File: src/rtl/router_pkg.sv
// Shared router definitions: one-hot FSM encoding,
// default port count and address-width helper.
package router_pkg;

  localparam int NUM_PORTS_DEF = 3;
  localparam int NUM_ST = 9;

  localparam int ST_DA   = 0;
  localparam int ST_LFD  = 1;
  localparam int ST_LD   = 2;
  localparam int ST_LP   = 3;
  localparam int ST_FFS  = 4;
  localparam int ST_LAF  = 5;
  localparam int ST_WTE  = 6;
  localparam int ST_CPE  = 7;
  localparam int ST_DROP = 8;

  typedef enum logic [NUM_ST-1:0] {
    S_DA   = 9'b000000001,
    S_LFD  = 9'b000000010,
    S_LD   = 9'b000000100,
    S_LP   = 9'b000001000,
    S_FFS  = 9'b000010000,
    S_LAF  = 9'b000100000,
    S_WTE  = 9'b001000000,
    S_CPE  = 9'b010000000,
    S_DROP = 9'b100000000
  } state_e;

  // Never returns 0, even for a single-bit address.
  function automatic int addr_w(input int n);
    return (n <= 2) ? 1 : $clog2(n);
  endfunction

endpackage

File: src/rtl/router_wait_timer.sv
// Saturating wait counter with an expire compare.
// A zero limit disables expiry.
module router_wait_timer #(
  parameter int TMO_W = 16
) (
  input  logic             clock,
  input  logic             resetn,
  input  logic             run,
  input  logic [TMO_W-1:0] limit,
  output logic             expire
);

  logic [TMO_W-1:0] cnt_q;
  logic [TMO_W-1:0] cnt_d;

  always_comb begin
    cnt_d = '0;
    if (run) begin
      if (&cnt_q) cnt_d = cnt_q;
      else        cnt_d = cnt_q + 1'b1;
    end
  end

  always_ff @(posedge clock) begin
    if (!resetn) cnt_q <= '0;
    else         cnt_q <= cnt_d;
  end

  always_comb begin
    expire = 1'b0;
    if (run && (limit != '0))
      expire = (cnt_q == (limit - 1'b1));
  end

endmodule

File: src/rtl/router_fsm_np.sv
// Router control FSM: header decode, payload load,
// full stalls, parity and drop of bad/stale packets.
module router_fsm_np
  import router_pkg::*;
#(
  parameter int NUM_PORTS    = NUM_PORTS_DEF,
  parameter int ADDR_W       = addr_w(NUM_PORTS),
  parameter int WAIT_TIMEOUT = 0,
  parameter int TMO_W        = 16
) (
  input  logic                 clock,
  input  logic                 resetn,
  input  logic                 pkt_valid,
  input  logic [ADDR_W-1:0]    data_in,
  input  logic                 fifo_full,
  input  logic [NUM_PORTS-1:0] fifo_empty,
  input  logic [NUM_PORTS-1:0] soft_reset,
  input  logic                 low_pkt_valid,
  input  logic                 parity_done,
  output logic                 busy,
  output logic                 detect_add,
  output logic                 lfd_state,
  output logic                 ld_state,
  output logic                 laf_state,
  output logic                 full_state,
  output logic                 write_enb_reg,
  output logic                 rst_int_reg,
  output logic                 drop_state,
  output logic                 timeout_err,
  output logic [ADDR_W-1:0]    addr_o
);

  localparam int SPAN = 1 << ADDR_W;
  localparam logic [ADDR_W:0] NP_L =
    (ADDR_W+1)'(NUM_PORTS);
  localparam logic [TMO_W-1:0] LIMIT =
    TMO_W'(WAIT_TIMEOUT);

  state_e state_q;
  state_e state_d;
  logic [ADDR_W-1:0] addr_q;
  logic [ADDR_W-1:0] addr_d;

  logic [SPAN-1:0] empty_pad;
  logic [SPAN-1:0] srst_pad;
  logic            hdr_oor;
  logic            in_wte;
  logic            expire;

  // Pad to the full address span so out-of-range
  // addresses index a defined zero bit.
  always_comb begin
    empty_pad = '0;
    srst_pad  = '0;
    empty_pad[NUM_PORTS-1:0] = fifo_empty;
    srst_pad[NUM_PORTS-1:0]  = soft_reset;
  end

  assign hdr_oor = ({1'b0, data_in} >= NP_L);
  assign in_wte  = state_q[ST_WTE];

  router_wait_timer #(
    .TMO_W (TMO_W)
  ) u_timer (
    .clock  (clock),
    .resetn (resetn),
    .run    (in_wte),
    .limit  (LIMIT),
    .expire (expire)
  );

  always_comb begin
    state_d = state_q;
    addr_d  = addr_q;
    unique case (1'b1)
      state_q[ST_DA]: begin
        if (pkt_valid) begin
          addr_d = data_in;
          if (hdr_oor)
            state_d = S_DROP;
          else if (empty_pad[data_in])
            state_d = S_LFD;
          else
            state_d = S_WTE;
        end
      end
      state_q[ST_LFD]: state_d = S_LD;
      state_q[ST_LD]: begin
        if (fifo_full)       state_d = S_FFS;
        else if (!pkt_valid) state_d = S_LP;
      end
      state_q[ST_LP]: state_d = S_CPE;
      state_q[ST_FFS]: begin
        if (!fifo_full) state_d = S_LAF;
      end
      state_q[ST_LAF]: begin
        if (parity_done)        state_d = S_DA;
        else if (low_pkt_valid) state_d = S_LP;
        else                    state_d = S_LD;
      end
      state_q[ST_CPE]: begin
        if (fifo_full) state_d = S_FFS;
        else           state_d = S_DA;
      end
      state_q[ST_WTE]: begin
        if (empty_pad[addr_q]) state_d = S_LFD;
        else if (expire)       state_d = S_DROP;
      end
      state_q[ST_DROP]: begin
        if (!pkt_valid) state_d = S_DA;
      end
      default: state_d = S_DA;
    endcase
    // Soft reset of the active port beats any transition.
    if (!state_q[ST_DA] && srst_pad[addr_q])
      state_d = S_DA;
  end

  always_ff @(posedge clock) begin
    if (!resetn) begin
      state_q <= S_DA;
      addr_q  <= '0;
    end else begin
      state_q <= state_d;
      addr_q  <= addr_d;
    end
  end

  assign busy = state_q[ST_LFD] | state_q[ST_LP]
              | state_q[ST_FFS] | state_q[ST_LAF]
              | state_q[ST_WTE] | state_q[ST_CPE];
  assign detect_add    = state_q[ST_DA];
  assign lfd_state     = state_q[ST_LFD];
  assign ld_state      = state_q[ST_LD];
  assign laf_state     = state_q[ST_LAF];
  assign full_state    = state_q[ST_FFS];
  assign write_enb_reg = state_q[ST_LD]
                       | state_q[ST_LAF]
                       | state_q[ST_LP];
  assign rst_int_reg   = state_q[ST_CPE];
  assign drop_state    = state_q[ST_DROP];
  assign timeout_err   = expire & ~empty_pad[addr_q];
  assign addr_o        = addr_q;

endmodule

File: config.mk
export PLATFORM = ihp-sg13g2
export DESIGN_NAME = router_fsm_np
export DESIGN_NICKNAME = d
export VERILOG_FILES = /design/src/rtl/router_pkg.sv /design/src/rtl/router_wait_timer.sv /design/src/rtl/router_fsm_np.sv
export SDC_FILE = /design/constraint.sdc
export NUM_CORES = 1
export LEC_CHECK = 0
export BUFFER_PORTS_ARGS = -buffer_cell sg13g2_buf_2
export CORE_AREA = 18 18 81 84
export CTS_BUF_LIST = sg13g2_buf_8
export DETAILED_ROUTE_END_ITERATION = 8
export DIE_AREA = 0 0 99 102
export PLACE_DENSITY = 0.55
export RECOVER_POWER = 100
export SYNTH_ARGS = -nofsm -noshare
export SYNTH_HDL_FRONTEND = slang
export SYNTH_SLANG_ARGS = --single-unit
File: constraint.sdc
create_clock -name clock -period 1.1 [get_ports clock]
set_clock_uncertainty 0.15 [all_clocks]
set_input_delay 0.22 -clock clock [delete_from_list [all_inputs] [get_ports clock]]
set_output_delay 0.22 -clock clock [all_outputs]
set_load 0.01 [all_outputs]
==> flow_summary.toml <==
[yosys]
synth-seq-cells = 11
avgSynthCellArea_um2 = 15.8
synth_area_um2 = 1130
synth_cells = 72
ys.warnings.count = 1
yosysSeqAreaShare = 0.475
synth.distinct_cells = 20

[timing]
rsz0062_at_grt = "true"
timing.final.crit_period_ns = 1.17
worstMarginPinSlew_ns = 0.159
max-slew-margin-rel = 0.937
finalCritPeriodShare = 1.06
fin_ws_ns = -0.0684
max_freq_mhz = 856
finalSetupViolations = 9
drv_fanout = 0
whs_ns = 0.127
final_hold_viol_count = 0
maxSlewViolCount = 0

[layout]
fillerInstances = 279
finalNetCount = 134
n_antenna_cell = 0
area_growth_pct = 38.2
drive_gt1_frac = 0.193
layout_commonest_cell = "buf_1"
mostFrequentLayoutCells = "buf_1, buf_2, tiehi"
stdcell_area_um2 = 1570

[routing]
dr.pass1.iters = 4
wl_metal4_um = 12
wl_per_cell_um = 20.7
routed_wirelength_um = 2470
vias = 580
drc = 0
via_per_inst = 4.87
wl_metal2_um = 1510
antenna_left = 0
wl_metal3_um = 943
drtIter0Drc = 26

[grt]
grt_busiest_layer = "Metal2"
grt_max_degree = 8
antenna_found_initial = 0
grt_pass1_wl_um = 3920
grt_pass1_vias = 649
grtUsagemetal3 = 0.0528
grt.overflow.total = 0
grt_use_total = 0.0367
use_metal2 = 0.0987
grt_use_metal4 = 0

[setup_path]
worstPathArrival_ns = 1.02
crit_type = "flip-flop to flip-flop"
critPathMaxFanout = 7
worst_setup_path_start_kind = "flip-flop"
crit_path_end_kind = "flip-flop"
required_ns = 0.95

[clocking]
htree_levels = 1
cts.sinks = 11
clk_latency_ns = 0.13
cts_buffer_depth = 2
cts_inserted_buffers = 3
cts_tree = "done"
clk_pin_slew_ns = 0.03
cts-root-buf = "buf_8"

[floorplanning]
dieArea_um2 = 10100
io_pins = 26
tap_cells = 0
die_h_um = 102
dieWidth_um = 99
core_um2 = 4010
rows = 17
start_util = 0.283

[run]
maxCapViolations = 0

[power_and_ir_drop]
leakage_nw = 156
p_per_area_nw_per_um2 = 647
fin_total_pwr_mw = 1.01
max-vdd-ir-drop_uv = 3670

[placement]
pre_cts_ws_ns = -0.124
dpl_cell_area_um2 = 1490
port_buffers = 24
place.gp.congestion = 0.455
dpl.hpwl_um = 2170

[outcome]
violations = "setup timing"
outcome = "finished with violations"

[min_path]
worstHoldPathType = "input pin to flip-flop"
cell usage after synthesis:
library cell | instances | share of area
dfrbpq_1 | 11 | 0.48
nor2b_1 | 10 | 0.080
inv_1 | 8 | 0.038
mux2_1 | 7 | 0.11
a22oi_1 | 6 | 0.057
and2_1 | 4 | 0.032
nand2_1 | 4 | 0.026
a21oi_1 | 3 | 0.024
nand2b_1 | 3 | 0.024
nor2_1 | 3 | 0.019
and3_1 | 2 | 0.022
nand3_1 | 2 | 0.016
nor3_1 | 2 | 0.016
a221oi_1 | 1 | 0.013
buf_1 | 1 | 0.0064
buf_2 | 1 | 0.0080
nor4_1 | 1 | 0.0096
o21ai_1 | 1 | 0.0080
tiehi | 1 | 0.0064
tielo | 1 | 0.0064
per-stage QoR:
step | std cells | utilization | TNS [ns]
detailed placement | 115 | 0.372 | -0.824
CTS | 119 | 0.392 | -0.412
floorplan | 82 | - | -0.0566
global placement | 115 | 0.372 | -0.694
global route | 119 | 0.391 | -1.05
finish | 119 | 0.391 | -0.383
what timing repair did:
| action | CTS | global route |
|---|---|---|
| hold buffers | 0 | 0 |
| setup buffers | 0 | 0 |
| endpoints found under the setup margin | 10 | 10 |
| resized for setup | 1 | 3 |
| gates cloned | 0 | 0 |
| pin swaps | 3 | 3 |
| hold endpoints to repair | 0 | 0 |
area by class of cell:
| type | count | area (um2) | share of cell area |
|---|---|---|---|
| clock buffer | 3 | 70.8 | 0.0451 |
| clock inverter | 1 | 5.44 | 0.00347 |
| inverter | 8 | 43.5 | 0.0278 |
| multi-input combinational | 49 | 535 | 0.341 |
| sequential | 11 | 544 | 0.347 |
| tie | 12 | 87.1 | 0.0556 |
| timing repair buffer | 35 | 281 | 0.179 |
per-layer routing:
metal | up-vias | share of wire
Metal4 | 0 | 0.0049
Metal3 | 6 | 0.38
Metal5 | - | 0
Metal2 | 242 | 0.61
Metal1 | 332 | -
power by group:
| group | internal [mW] | switching, mW |
|---|---|---|
| logic | 0.0723 | 0.0647 |
| clock network | 0.204 | 0.103 |
| registers | 0.563 | 0.00876 |
| total | 0.839 | 0.176 |
worst paths after layout:
| kind | startpoint | endpoint | slack, ns | depth (start not counted) |
|---|---|---|---|---|
| min | resetn | addr_o[1]$_SDFFE_PN0P_ | 0.13 | 3 |
| max | addr_o[1]$_SDFFE_PN0P_ | state_q[3]$_SDFF_PP0_ | -0.07 | 5 |
| max reg2reg | addr_o[1]$_SDFFE_PN0P_ | state_q[3]$_SDFF_PP0_ | -0.07 | 5 |
| min reg2reg | state_q[3]$_SDFF_PP0_ | state_q[7]$_SDFF_PP0_ | 0.14 | 1 |
critical path, stage by stage (launching register included):
cell and delay (ns):
dfrbpq_2 0.18, mux2_1 0.16, mux2_1 0.12, a221oi_1 0.17, buf_2 0.15, nor2b_2 0.12
flip-flops by register name, indices dropped and copies added (netlist names):
register and cells:
state_q 9, addr_o 2
cell families (layout without fill, tap and decap cells):
family	count (synthesis)	after routing	synth area share
compound gates	11	11	0.102
simple gates	31	31	0.245
other cells	2	12	0.0128
buf+inv	10	47	0.0528
flops	11	11	0.475
mux	7	7	0.112
(Power assumes the default switching activity.)
